==> src/rtl/alu_rr_arbiter.sv <==
// Round-robin front end that lets NUM_REQ requesters share one external ALU.
// Accepts one operation per cycle; the result returns to its owner two cycles after acceptance.
module alu_rr_arbiter #(
    parameter int NUM_REQ = 4,
    parameter int IDW     = $clog2(NUM_REQ)
) (
    input  logic                  clk,
    input  logic                  RESET,
    input  logic [NUM_REQ-1:0]    req_valid,
    input  logic [NUM_REQ*32-1:0] req_A,
    input  logic [NUM_REQ*32-1:0] req_B,
    input  logic [NUM_REQ*3-1:0]  req_F,
    output logic [NUM_REQ-1:0]    req_ready,
    output logic [31:0]           alu_A,
    output logic [31:0]           alu_B,
    output logic [2:0]            alu_F,
    input  logic [31:0]           alu_Y,
    input  logic                  alu_OVERFLOW,
    input  logic                  alu_ZERO,
    output logic [NUM_REQ-1:0]    resp_valid,
    output logic [31:0]           resp_Y,
    output logic                  resp_OVERFLOW,
    output logic                  resp_ZERO,
    output logic                  busy
);

    localparam logic [IDW:0] NREQ = (IDW+1)'(NUM_REQ);

    logic [IDW-1:0]     ptr_q, ptr_d;
    logic [31:0]        alu_a_q, alu_a_d;
    logic [31:0]        alu_b_q, alu_b_d;
    logic [2:0]         alu_f_q, alu_f_d;
    logic               s1_valid_q, s1_valid_d;
    logic [IDW-1:0]     s1_id_q, s1_id_d;
    logic [NUM_REQ-1:0] resp_valid_q, resp_valid_d;
    logic [31:0]        resp_y_q, resp_y_d;
    logic               resp_ovf_q, resp_ovf_d;
    logic               resp_zero_q, resp_zero_d;

    logic [NUM_REQ-1:0] rot_valid;
    logic [IDW-1:0]     grant_off;
    logic [IDW-1:0]     grant_idx;
    logic               grant_found;
    logic               accept;
    logic [IDW:0]       grant_sum;
    logic [IDW:0]       ptr_sum;
    logic [31:0]        sel_a;
    logic [31:0]        sel_b;
    logic [2:0]         sel_f;

    // Rotate the requests so the pointer position lands at bit 0, then pick the lowest set bit.
    always_comb begin
        rot_valid   = NUM_REQ'({req_valid, req_valid} >> ptr_q);
        grant_found = 1'b0;
        grant_off   = '0;
        for (int k = 0; k < NUM_REQ; k++) begin
            if (!grant_found && rot_valid[k]) begin
                grant_found = 1'b1;
                grant_off   = k[IDW-1:0];
            end
        end
        grant_sum = {1'b0, ptr_q} + {1'b0, grant_off};
        if (grant_sum >= NREQ) begin
            grant_sum = grant_sum - NREQ;
        end
        grant_idx = grant_sum[IDW-1:0];
        accept    = grant_found && !RESET;
        req_ready = accept ? (NUM_REQ'(1) << grant_idx) : '0;
    end

    always_comb begin
        sel_a = '0;
        sel_b = '0;
        sel_f = '0;
        for (int i = 0; i < NUM_REQ; i++) begin
            if (grant_idx == i[IDW-1:0]) begin
                sel_a = req_A[i*32 +: 32];
                sel_b = req_B[i*32 +: 32];
                sel_f = req_F[i*3 +: 3];
            end
        end
    end

    // Registers hold their last value when idle so the ALU inputs and the result stay quiet.
    always_comb begin
        ptr_sum = {1'b0, grant_idx} + (IDW+1)'(1);
        if (ptr_sum >= NREQ) begin
            ptr_sum = '0;
        end
        ptr_d        = accept ? ptr_sum[IDW-1:0] : ptr_q;
        alu_a_d      = accept ? sel_a : alu_a_q;
        alu_b_d      = accept ? sel_b : alu_b_q;
        alu_f_d      = accept ? sel_f : alu_f_q;
        s1_valid_d   = accept;
        s1_id_d      = accept ? grant_idx : s1_id_q;
        resp_valid_d = s1_valid_q ? (NUM_REQ'(1) << s1_id_q) : '0;
        resp_y_d     = s1_valid_q ? alu_Y : resp_y_q;
        resp_ovf_d   = s1_valid_q ? alu_OVERFLOW : resp_ovf_q;
        resp_zero_d  = s1_valid_q ? alu_ZERO : resp_zero_q;
    end

    always_ff @(posedge clk) begin
        if (RESET) begin
            ptr_q        <= '0;
            alu_a_q      <= '0;
            alu_b_q      <= '0;
            alu_f_q      <= '0;
            s1_valid_q   <= 1'b0;
            s1_id_q      <= '0;
            resp_valid_q <= '0;
            resp_y_q     <= '0;
            resp_ovf_q   <= 1'b0;
            resp_zero_q  <= 1'b0;
        end else begin
            ptr_q        <= ptr_d;
            alu_a_q      <= alu_a_d;
            alu_b_q      <= alu_b_d;
            alu_f_q      <= alu_f_d;
            s1_valid_q   <= s1_valid_d;
            s1_id_q      <= s1_id_d;
            resp_valid_q <= resp_valid_d;
            resp_y_q     <= resp_y_d;
            resp_ovf_q   <= resp_ovf_d;
            resp_zero_q  <= resp_zero_d;
        end
    end

    assign alu_A         = alu_a_q;
    assign alu_B         = alu_b_q;
    assign alu_F         = alu_f_q;
    assign resp_valid    = resp_valid_q;
    assign resp_Y        = resp_y_q;
    assign resp_OVERFLOW = resp_ovf_q;
    assign resp_ZERO     = resp_zero_q;
    assign busy          = s1_valid_q | (|resp_valid_q);

endmodule
==> config.mk <==
export PLATFORM = ihp-sg13g2
export DESIGN_NAME = alu_rr_arbiter
export DESIGN_NICKNAME = d
export VERILOG_FILES = /design/src/rtl/alu_rr_arbiter.sv
export SDC_FILE = /design/constraint.sdc
export NUM_CORES = 1
export LEC_CHECK = 0
export BUFFER_PORTS_ARGS = -buffer_cell sg13g2_buf_1
export CORE_MARGIN = 20
export CORE_UTILIZATION = 49
export CTS_CLUSTER_DIAMETER = 60
export CTS_CLUSTER_SIZE = 7
export DETAILED_ROUTE_END_ITERATION = 6
export HOLD_SLACK_MARGIN = 0.08
export PLACE_DENSITY = 0.88
export SLEW_MARGIN = 25
export SYNTH_ARGS = -nofsm -noshare
export SYNTH_HDL_FRONTEND = slang
export SYNTH_SLANG_ARGS = --single-unit
==> constraint.sdc <==
create_clock -name clk -period 2.1 [get_ports clk]
set_clock_uncertainty 0.05 [all_clocks]
set_input_delay 0.315 -clock clk [delete_from_list [all_inputs] [get_ports clk]]
set_output_delay 0.315 -clock clk [all_outputs]
set_load 0.005 [all_outputs]
==> ihp-sg13g2_excerpts/config.mk <==
# Excerpt of ihp-sg13g2/config.mk
# A value set with ?= is a default, which the design's own settings replace.
export DONT_USE_CELLS += \
sg13g2_lgcp_1 \
sg13g2_sighold \
sg13g2_slgcp_1 \
sg13g2_dfrbp_2
export IO_PLACER_V ?= Metal2
export IO_PLACER_H ?= Metal3
export MIN_ROUTING_LAYER    ?= Metal2
export MAX_ROUTING_LAYER    ?= Metal5
==> ihp-sg13g2_excerpts/tech.lef <==
# Excerpt of ihp-sg13g2/lef/sg13g2_tech.lef
LAYER Metal2
  TYPE ROUTING ;
  DIRECTION VERTICAL ;
  PITCH 0.48 ;
  WIDTH 0.20 ;
END Metal2
LAYER Metal3
  TYPE ROUTING ;
  DIRECTION HORIZONTAL ;
  PITCH 0.42 ;
  WIDTH 0.20 ;
END Metal3
LAYER Metal4
  TYPE ROUTING ;
  DIRECTION VERTICAL ;
  PITCH 0.48 ;
  WIDTH 0.20 ;
END Metal4
LAYER Metal5
  TYPE ROUTING ;
  DIRECTION HORIZONTAL ;
  PITCH 0.42 ;
  WIDTH 0.20 ;
END Metal5
# Excerpt of ihp-sg13g2/lef/sg13g2_stdcell.lef
SITE CoreSite
  CLASS CORE ;
  SIZE 0.48 BY 3.78 ;
END CoreSite
==> ihp-sg13g2_excerpts/setRC.tcl <==
# Excerpt of ihp-sg13g2/setRC.tcl
# Resistance in kohm and capacitance in pF, per um of wire. Final timing uses extracted values instead.
set_layer_rc -layer Metal2 -resistance 2.53519E-03 -capacitance 1.69121E-04
set_layer_rc -layer Metal3 -resistance 1.54329E-03 -capacitance 1.82832E-04
set_layer_rc -layer Metal4 -resistance 6.31424E-04 -capacitance 1.66454E-04
set_layer_rc -layer Metal5 -resistance 6.84051E-04 -capacitance 8.57431E-05
set_wire_rc -signal -resistance 2.07259E-03 -capacitance 1.73072E-04
set_wire_rc -clock -resistance 2.48603E-03 -capacitance 1.44812E-04
==> ihp-sg13g2_excerpts/cells.lib <==
/* Parts of the Liberty data used for synthesis and timing (excerpt, values as in the source).
   Cells: for some kinds of gate, the type with the most instances after synthesis (run 1). It also
   covers part of the worst setup path after synthesis (run 1). Delay tables are given for some arcs
   of that path, cut to the rows and columns near its slews and loads. Of an arc's conditions, only
   those that set its delay on the path are kept. Other cells, attributes and tables are omitted. */
/* ihp-sg13g2/lib/sg13g2_stdcell_typ_1p20V_25C.lib */
library (sg13g2_stdcell_typ_1p20V_25C) {
  delay_model : table_lookup;
  capacitive_load_unit (1,pf);
  leakage_power_unit : "1pW";
  time_unit : "1ns";
  voltage_unit : "1V";
  nom_temperature : 25;
  nom_voltage : 1.2;
  operating_conditions (sg13g2_stdcell_typ_1p20V_25C) {
    process : 1;
    temperature : 25;
    voltage : 1.2;
  }
  lu_table_template (TIMING_DELAY_7x7ds1) {
    variable_1 : input_net_transition;
    variable_2 : total_output_net_capacitance;
  }
  cell (sg13g2_a221oi_1) {
    area : 14.5152;
    cell_leakage_power : 157.856;
    pin (Y) {
      direction : "output";
      function : "!((A1*A2)+(B1*B2)+C1)";
    }
    pin (A1) {
      direction : "input";
      capacitance : 0.00296655;
    }
    pin (A2) {
      direction : "input";
      capacitance : 0.00300247;
    }
    pin (B1) {
      direction : "input";
      capacitance : 0.00292453;
    }
    pin (B2) {
      direction : "input";
      capacitance : 0.00302059;
    }
    pin (C1) {
      direction : "input";
      capacitance : 0.0028559;
    }
  }
  cell (sg13g2_a22oi_1) {
    area : 10.8486;
    pin (Y) {
      direction : "output";
      function : "!((A1*A2)+(B1*B2))";
      timing () {
        related_pin : "A2";
        timing_sense : negative_unate;
        timing_type : combinational;
        when : "(A1 * B1)";
        cell_fall (TIMING_DELAY_7x7ds1) {
          index_1 ("0.0186, 0.0966");
          index_2 ("0.001, 0.0234, 0.039");
          values ( \
            "0.0483823, 0.143352, 0.207556", \
            "0.0785711, 0.180684, 0.24529" \
          );
        }
      }
    }
    pin (A1) {
      direction : "input";
      capacitance : 0.00310361;
    }
    pin (A2) {
      direction : "input";
      capacitance : 0.00309569;
    }
    pin (B1) {
      direction : "input";
      capacitance : 0.00303787;
    }
    pin (B2) {
      direction : "input";
      capacitance : 0.00301539;
    }
  }
  cell (sg13g2_and2_1) {
    area : 9.072;
    pin (X) {
      direction : "output";
      function : "(A*B)";
      timing () {
        related_pin : "B";
        timing_sense : positive_unate;
        timing_type : combinational;
        cell_rise (TIMING_DELAY_7x7ds1) {
          index_1 ("0.0186, 0.0966");
          index_2 ("0.001, 0.0234");
          values ( \
            "0.0708644, 0.139707", \
            "0.101782, 0.171414" \
          );
        }
      }
    }
    pin (A) {
      direction : "input";
      capacitance : 0.00254256;
    }
    pin (B) {
      direction : "input";
      capacitance : 0.00253612;
    }
  }
  cell (sg13g2_buf_4) {
    area : 14.5152;
    pin (X) {
      direction : "output";
      function : "A";
      timing () {
        related_pin : "A";
        timing_sense : positive_unate;
        timing_type : combinational;
        cell_rise (TIMING_DELAY_7x7ds1) {
          index_1 ("0.0186, 0.0966");
          index_2 ("0.001, 0.0936");
          values ( \
            "0.0708627, 0.146472", \
            "0.112562, 0.189354" \
          );
        }
      }
    }
    pin (A) {
      direction : "input";
      capacitance : 0.00370215;
    }
  }
  cell (sg13g2_dfrbpq_1) {
    area : 48.9888;
    cell_leakage_power : 510.516;
    pin (Q) {
      direction : "output";
      function : "IQ";
    }
    pin (CLK) {
      direction : "input";
      capacitance : 0.00276968;
    }
    pin (D) {
      direction : "input";
      capacitance : 0.00141962;
    }
    pin (RESET_B) {
      direction : "input";
      capacitance : 0.00508666;
    }
    ff (IQ,IQN) {
      clear : "RESET_B'";
      clocked_on : "CLK";
      next_state : "D";
    }
  }
  cell (sg13g2_inv_1) {
    area : 5.4432;
    cell_leakage_power : 63.0032;
    pin (Y) {
      direction : "output";
      function : "!(A)";
    }
    pin (A) {
      direction : "input";
      capacitance : 0.00286745;
    }
  }
  cell (sg13g2_nand2_1) {
    area : 7.2576;
    cell_leakage_power : 81.2456;
    pin (Y) {
      direction : "output";
      function : "!(A*B)";
    }
    pin (A) {
      direction : "input";
      capacitance : 0.00288593;
    }
    pin (B) {
      direction : "input";
      capacitance : 0.00297812;
    }
  }
  cell (sg13g2_nor2b_2) {
    area : 12.7008;
    pin (Y) {
      direction : "output";
      function : "!(A+!B_N)";
      timing () {
        related_pin : "B_N";
        timing_sense : positive_unate;
        timing_type : combinational;
        cell_rise (TIMING_DELAY_7x7ds1) {
          index_1 ("0.0186, 0.0966, 0.174");
          index_2 ("0.001, 0.0468");
          values ( \
            "0.0785573, 0.213982", \
            "0.116584, 0.252127", \
            "0.14183, 0.278166" \
          );
        }
      }
    }
    pin (A) {
      direction : "input";
      capacitance : 0.00567165;
    }
    pin (B_N) {
      direction : "input";
      capacitance : 0.00268047;
    }
  }
  cell (sg13g2_o21ai_1) {
    area : 9.072;
    pin (Y) {
      direction : "output";
      function : "!((A1+A2)*B1)";
      timing () {
        related_pin : "B1";
        timing_sense : negative_unate;
        timing_type : combinational;
        when : "(!A1 * A2)";
        cell_rise (TIMING_DELAY_7x7ds1) {
          index_1 ("0.0186, 0.0966");
          index_2 ("0.001, 0.0234");
          values ( \
            "0.0262113, 0.103863", \
            "0.049992, 0.147256" \
          );
        }
      }
    }
    pin (A1) {
      direction : "input";
      capacitance : 0.00337155;
    }
    pin (A2) {
      direction : "input";
      capacitance : 0.0033406;
    }
    pin (B1) {
      direction : "input";
      capacitance : 0.00320963;
    }
  }
}
# Use of the excerpt's cells after synthesis (run 1)
# synth_cells_by_type
cell	n	total_area_um2
a221oi_1	135	1959.6
dfrbpq_1	110	5388.8
nand2_1	76	551.6
inv_1	71	386.5
a22oi_1	70	759.4
o21ai_1	12	108.9
buf_4	6	87.1
and2_1	4	36.3
nor2b_2	1	12.7
other types (18)	147	1997.7
total	632	11288.4

# Cell delays on the worst setup path before layout (run 1)
# No wires, ideal clock.
# synth_launch
path_type	in2out
port_arrival_ns	0.3150
# synth_path_arcs
cell	pins	edge_in_out	input_slew_ns	load_pF	cell_delay_ns
buf_8	A -> X	rise -> rise	0.0000	0.0305	0.0583
nor2b_2	B_N -> Y	rise -> rise	0.0278	0.0152	0.1250
a22oi_1	A2 -> Y	rise -> fall	0.0825	0.0031	0.0826
o21ai_1	B1 -> Y	fall -> rise	0.0558	0.0039	0.0487
buf_4	A -> X	rise -> rise	0.0787	0.0314	0.1282
buf_8	A -> X	rise -> rise	0.0500	0.0377	0.0855
buf_4	A -> X	rise -> rise	0.0334	0.0309	0.1033
and2_1	B -> X	rise -> rise	0.0480	0.0050	0.0949
# synth_path_end
arrival_ns	1.0415
t_required_ns	1.7350
slack_ns	0.6935

==> results of run 1 <==
[worst min-delay path by stage]
stage | startpoint | end | slack (ns) | cells after the start
global route | alu_Y[18] | resp_Y[18] | 0.10 | 3
CTS | alu_Y[25] | resp_Y[25] | 0.11 | 3
floorplan | s1_id_q[0] | resp_valid[2] | 0.22 | 1
finish | alu_Y[28] | resp_Y[28] | 0.13 | 3
global placement | resp_ZERO | resp_ZERO | 0.23 | 2
detailed placement | s1_id_q[1] | resp_valid[1] | 0.24 | 1
[registers in the layout (all words and copies together) (netlist names)]
register	count
alu_A	32
alu_B	32
alu_F	3
ptr_q	2
resp_OVERFLOW	1
resp_Y	32
resp_ZERO	1
resp_valid	4
s1_id_q	2
s1_valid_q	1
[metrics by stage]
stage | hold slack (ns) | util (%) | std cells | worst slack (ns) | power, uW
after global routing | 0.105 | 69.2 | 1211 | 0.141 | 5980
final | 0.133 | 69.2 | 1211 | 0.268 | 5770
after global placement | 0.235 | 65.8 | 1192 | 0.325 | 4010
after detailed placement | 0.239 | 65.8 | 1192 | 0.268 | 4040
after CTS | 0.112 | 69.2 | 1211 | 0.246 | 5790
after floorplan | 0.216 | - | 741 | 0.693 | 3720
[worst max-delay path, delay by kind of cell (launching register included)]
family          cells  cell delay, ns
flops               1            0.23
compound gates      2            0.26
simple gates        2            0.25
buf+inv             3            0.43
[cells by family (layout without fill, tap and decap cells)]
| logic type | after synthesis | after routing | synth area share [%] |
|---|---|---|---|
| other cells | 1 | 110 | 0.0643 |
| flops | 110 | 110 | 47.7 |
| compound gates | 261 | 261 | 28.7 |
| buf+inv | 146 | 616 | 15.5 |
| simple gates | 114 | 114 | 8.07 |
[layer usage]
| layer | track usage (%) | share of wire, % | routed length [um] |
|---|---|---|---|
| Metal2 | 31.3 | 48 | 17700 |
| Metal3 | 21.7 | 47 | 17400 |
| Metal4 | 0.846 | 5.7 | 2130 |
| Metal5 | 0 | 0.064 | 24 |
[cells in the mapped netlist, drive strengths merged]
| cell type | n |
|---|---|
| and2 | 4 |
| a21o | 2 |
| nand3 | 1 |
| or3 | 3 |
| dfrbpq | 110 |
| nor2b | 6 |
| and3 | 2 |
| inv | 72 |
| nand2b | 4 |
| o21ai | 12 |
| a21oi | 42 |
| nand2 | 76 |
| or2 | 1 |
| buf | 74 |
| tiehi | 1 |
| a22oi | 70 |
| nor4 | 4 |
| nor2 | 12 |
| a221oi | 135 |
| nor3 | 1 |
[area by class of cell]
type	instances	share of cell area (%)
flip-flops and latches	110	34.9
tie cells	110	5.18
inverters	72	2.55
clock inverters	2	0.0706
multi-input cells	375	26.9
repair buffers	525	25.5
clock buffers	17	4.86
[power by group]
| part | internal (uW) | switching [uW] |
|---|---|---|
| registers | 3080 | 69.7 |
| clock network | 1140 | 598 |
| logic | 374 | 505 |
==> impl_metrics.py, run 1 <==
metrics = {
    "outcome": {
        "status": "finished, violations left",
        "violations": "max-fanout violations",
    },
    "setup_path": {
        "crit_end": "req_ready[0]",
        "end_kind": "output port",
        "cp-startpoint": "ptr_q[0]",
        "crit_required_ns": 1.74,
        "crit_path_start_kind": "register",
        "r2r_slack_ns": 0.35,
        "r2r_end": "alu_A[5]",
        "ff2ff_path_depth": 10,
        "reg2reg_from": "ptr_q[0]",
        "path_cells": "buf_1 > nand2b_1 > a21oi_1 > o21ai_1 > buf_2 > and2_1 > buf_1",
        "crit_slowest_cell": "dfrbpq_1",
        "critPathKind": "register to output port",
        "critPathMaxFanout": 8,
        "arrival_ns": 1.47,
        "worst_path_most_repeated_cell": "buf_1",
        "max_stage_delay_ns": 0.23,
    },
    "sta": {
        "hold_violations": 0,
        "setup_violations": 0,
        "drv_fanout": 1,
        "final.min_clock_period_ns": 1.83,
        "grt_setup_unrepaired": "false",
        "slew_viol_final": 0,
        "fin_setup_tns_ns": 0,
        "max_freq_mhz": 546,
        "tightest_slew_ns": 0.203,
        "period_share_pct": 87.2,
        "slew_headroom_pct": 91.9,
    },
    "global_routing": {
        "grt_use_total_pct": 13.2,
        "grt-ovfl-total": 0,
        "grt_first_pass_wirelength_um": 53500,
        "grt_pass1_vias": 7292,
        "grt_max_degree": 17,
        "antenna_found_initial": 0,
    },
    "final_layout": {
        "ff_latch_area_sq_um": 5390,
        "fill_cells": 1068,
        "multi_input_area_sq_um": 4150,
        "diodes": 0,
        "layout_common_cells": "504 x buf_1, 135 x a221oi_1, 110 x dfrbpq_1, 110 x tiehi, 76 x nand2_1",
        "syn2layout_area_growth_pct": 36.6,
        "nNetsFinal": 1519,
        "final_area_sq_um": 15400,
        "final_layout_size_suffix_gt1_share_pct": 3.47,
        "layout_commonest_cell": "buf_1",
    },
    "drt": {
        "wirelength_um": 37300,
        "vias": 7155,
        "drt_iter0_drc": 610,
        "vias_per_cell": 5.91,
        "wl_per_cell_um": 30.8,
        "drt_first_pass_iters": 4,
        "remaining_drc_errors": 0,
        "ant_nets": 0,
    },
    "place": {
        "portBuffers": 417,
        "dp_hpwl_um": 32400,
        "placed_cell_area_sq_um": 14700,
        "gp_congestion": 0.668,
    },
    "clock_tree": {
        "cts_root_buffer": "buf_8",
        "clock_latency_ns": 0.30,
        "cts.clk_slew.worst_paths_ns": 0.03,
        "cts.htree.levels": 4,
        "clock-sinks": 110,
        "postCtsSetupBuffers": 0,
        "clockBufferDepth": 2,
        "cts_made_buffers": 17,
        "cts_tree": "done",
        "postCtsHoldBufs": 0,
        "post_cts_resized": 0,
    },
    "pwr": {
        "ir_worst_vdd_mv": 6.91,
        "power.leakage_uw": 0.516,
        "power.density_nw_per_um2": 374,
    },
    "synth": {
        "synth_area_leaders": "dfrbpq_1 48%, a221oi_1 17%, a22oi_1 6.7%, buf_8 6.3%, nand2_1 4.9%",
        "netlist_area_sq_um": 11300,
        "yosys.area.top_type": "dfrbpq_1",
        "syn_avg_cell_area_sq_um": 17.9,
        "ys_types": 27,
        "yosys.area.top_type_share_pct": 47.7,
        "ys_warn_count": 1,
        "ys_ff_latch": 110,
        "seq_area_frac_synth_pct": 47.7,
        "syn_inst": 632,
    },
    "floorplanning": {
        "nWellTaps": 0,
        "io_pins": 418,
        "start_util_pct": 50.7,
        "die-area_sq_um": 36800,
        "die_h_um": 192,
        "die_x_um": 192,
        "core_area_sq_um": 22300,
        "rows": 39,
    },
    "worst_hold_path": {
        "hp-class": "input pin to register",
    },
    "job": {
        "maxCapViolCount": 0,
    },
}
Note: power is estimated with default switching activity, not from simulation.
==> run 2, diff against run 1 <==
- ABC_AREA: default -> 1
- CORE_UTILIZATION: 49 -> 52
==> run 2 against run 1 <==
- the flow still finishes with violations (max-fanout violations)
- global-route usage up 0.16 points
- power increased by 100%
- via count increased by 19%
- highest routed layer is now Metal4
- synthesized cell count is 56% higher
- first-iteration DRC count is 21% lower
- routed wire length up 9.6%
- hold slack got worse by 0.0037 ns
- non-clock buffer count up 34
==> impl_metrics.py, run 2 <==
metrics = {
    "outcome": {
        "status": "finished, violations left",
        "violations": "max-fanout violations",
    },
    "sta": {
        "drv_fanout": 1,
        "grt_setup_unrepaired": "false",
        "slew_viol_final": 0,
        "period_share_pct": 93.0,
        "tightest_slew_ns": 0.201,
        "max_freq_mhz": 512,
        "fin_setup_tns_ns": 0,
        "final.min_clock_period_ns": 1.95,
        "timing.final.ws_setup_ns": 0.146,
        "slew_headroom_pct": 92.0,
        "setup_violations": 0,
        "hold_violations": 0,
    },
    "clock_tree": {
        "cts_made_buffers": 17,
        "clock_latency_ns": 0.29,
        "postCtsHoldBufs": 0,
        "cts_root_buffer": "buf_8",
        "cts.clk_slew.worst_paths_ns": 0.03,
        "clockBufferDepth": 2,
        "cts_tree": "done",
        "cts.htree.levels": 4,
        "clock-sinks": 110,
    },
    "pwr": {
        "power.density_nw_per_um2": 648,
        "swShare_pct": 37.2,
        "combPwrFrac_pct": 48.6,
        "p_int_uw": 7310,
        "clockPowerShare_pct": 14.9,
        "power.leakage_uw": 0.517,
        "ir_worst_vdd_mv": 18.7,
        "pwr-share-seq_pct": 36.5,
        "p_sw_uw": 4320,
    },
    "place": {
        "dp_hpwl_um": 34700,
        "gp_congestion": 0.644,
        "preCtsSetupSlack_ns": 0.0799,
        "portBuffers": 417,
    },
    "drt": {
        "wirelength_um": 40900,
        "ant_nets": 0,
        "metal3WireLength_um": 18500,
        "wl_metal4_um": 1800,
        "remaining_drc_errors": 0,
        "vias": 8522,
        "wl_per_cell_um": 25.7,
        "vias_per_cell": 5.37,
        "drt_first_pass_iters": 5,
        "wl_metal2_um": 20600,
        "highest_layer": "Metal4",
        "drt_iter0_drc": 482,
    },
    "setup_path": {
        "critPathMaxFanout": 8,
        "crit_path_start_kind": "register",
        "max_stage_delay_ns": 0.26,
        "critPathKind": "register to output port",
        "arrival_ns": 1.59,
        "crit_required_ns": 1.74,
        "path_cells": "inv_8 > nand2_2 > nand3_1 > nand2_2 > nand2_1 > nand2_2 > nand2_1 > nand2_1 > nand2_2 > nor2_2 > inv_1 > nor2_1 > buf_1",
        "crit_slowest_cell": "dfrbpq_2",
        "end_kind": "output port",
        "worst_path_most_repeated_cell": "nand2_2",
    },
    "global_routing": {
        "antenna_found_initial": 0,
        "grt_max_degree": 17,
        "grt-ovfl-total": 0,
        "grt_first_pass_wirelength_um": 59200,
        "grt_pass1_vias": 8348,
        "grt_use_total_pct": 13.3,
    },
    "synth": {
        "ys_ff_latch": 110,
        "seq_area_frac_synth_pct": 40.9,
        "ys_warn_count": 1,
        "syn_inst": 985,
        "synthFlopType": "dfrbpq_1",
        "syn_avg_cell_area_sq_um": 13.4,
        "synth_most_common_cell": "nand2_1",
        "ys_types": 24,
        "netlist_top_cells_count": "225 x nand2_1, 208 x nand3_1, 110 x dfrbpq_1",
        "netlist_area_sq_um": 13200,
        "synth_area_leaders": "dfrbpq_1 41%, nand3_1 14%, nand2_1 12%, a21o_1 6.5%, nor2b_1 4.6%",
        "yosys.area.top_type": "dfrbpq_1",
        "yosys.area.top_type_share_pct": 40.9,
    },
    "floorplanning": {
        "io_pins": 418,
        "rows": 41,
        "start_util_pct": 53.5,
        "nWellTaps": 0,
        "core_area_sq_um": 24600,
        "die_h_um": 199,
        "die-area_sq_um": 39600,
        "die_x_um": 199,
    },
    "final_layout": {
        "syn2layout_area_growth_pct": 36.3,
        "layout_commonest_cell": "buf_1",
        "layout_common_cells": "537 x buf_1, 225 x nand2_1, 208 x nand3_1",
        "nNetsFinal": 1896,
        "diodes": 0,
        "final_layout_size_suffix_gt1_share_pct": 4.35,
    },
    "job": {
        "maxCapViolCount": 0,
    },
    "worst_hold_path": {
        "hp-class": "input pin to register",
    },
}
[run 2: what timing repair did]
| item | 4_1_cts | 5_1_grt |
|---|---|---|
| setup endpoints to repair | 0 | 15 |
| hold endpoints to repair | 0 | 0 |
| setup buffers | 0 | 3 |
| resized for setup | 0 | 3 |
[run 2: kinds of logic after synthesis]
group,synth area share [%]
simple gates,38.0
compound gates,11.5
buf+inv,9.48
flops,40.9
other cells,0.0551
[run 2: worst paths after layout]
check                           cells past startpoint  slack [ns]        from       endpoint
worst max-delay path                               13        0.15    ptr_q[0]   req_ready[1]
worst min-delay path                                3        0.13   alu_Y[25]     resp_Y[25]
worst max register to register                     17        0.20    ptr_q[0]       alu_A[8]
worst min register to register                      1        0.25  s1_id_q[1]  resp_valid[0]
[run 2: layer usage]
| metal | track usage (%) | vias to the layer above |
|---|---|---|
| Metal1 | - | 4411 |
| Metal5 | 0 | - |
| Metal4 | 0.0790 | 0 |
| Metal2 | 33.4 | 3814 |
| Metal3 | 21.2 | 297 |
[run 2: area by class of cell]
type,instances,area (sq um)
clock buffer,17,749
clock inverter,2,10.9
fill,1222,6680
inverter,45,265
multi-input combinational,745,6520
sequential,110,5390
tie,110,798
timing repair buffer,559,4200
[run 2: worst max-delay path, delay by kind of cell, from the launching register on]
kind,cells,cell delay [ns]
AND/OR/NAND/NOR,10,0.77
flip-flops,1,0.26
buffers and inverters,3,0.27
[run 2: through the flow]
| stage | cells | instance area (sq um) | utilization [%] | power, uW | hold WS [ns] |
|---|---|---|---|---|---|
| CTS | 1585 | 17900 | 72.8 | 11600 | 0.0907 |
| global route | 1588 | 17900 | 72.9 | 12400 | 0.0901 |
| global placement | 1564 | 17100 | 69.6 | 9600 | 0.233 |
| detailed placement | 1566 | 17200 | 69.7 | 9810 | 0.248 |
| floorplan | 1094 | 14000 | - | 8280 | 0.216 |
| finish | 1588 | 17900 | 72.9 | 11600 | 0.130 |
[run 2: power groups by stage]
| stage | clock, uW | combinational [uW] | sequential (uW) |
|---|---|---|---|
| CTS | 1760 | 5590 | 4250 |
| detailed placement | 0 | 5540 | 4270 |
| global placement | 0 | 5360 | 4240 |
| finish | 1740 | 5650 | 4250 |
| global route | 1830 | 6300 | 4310 |
| floorplan | 0 | 4090 | 4190 |
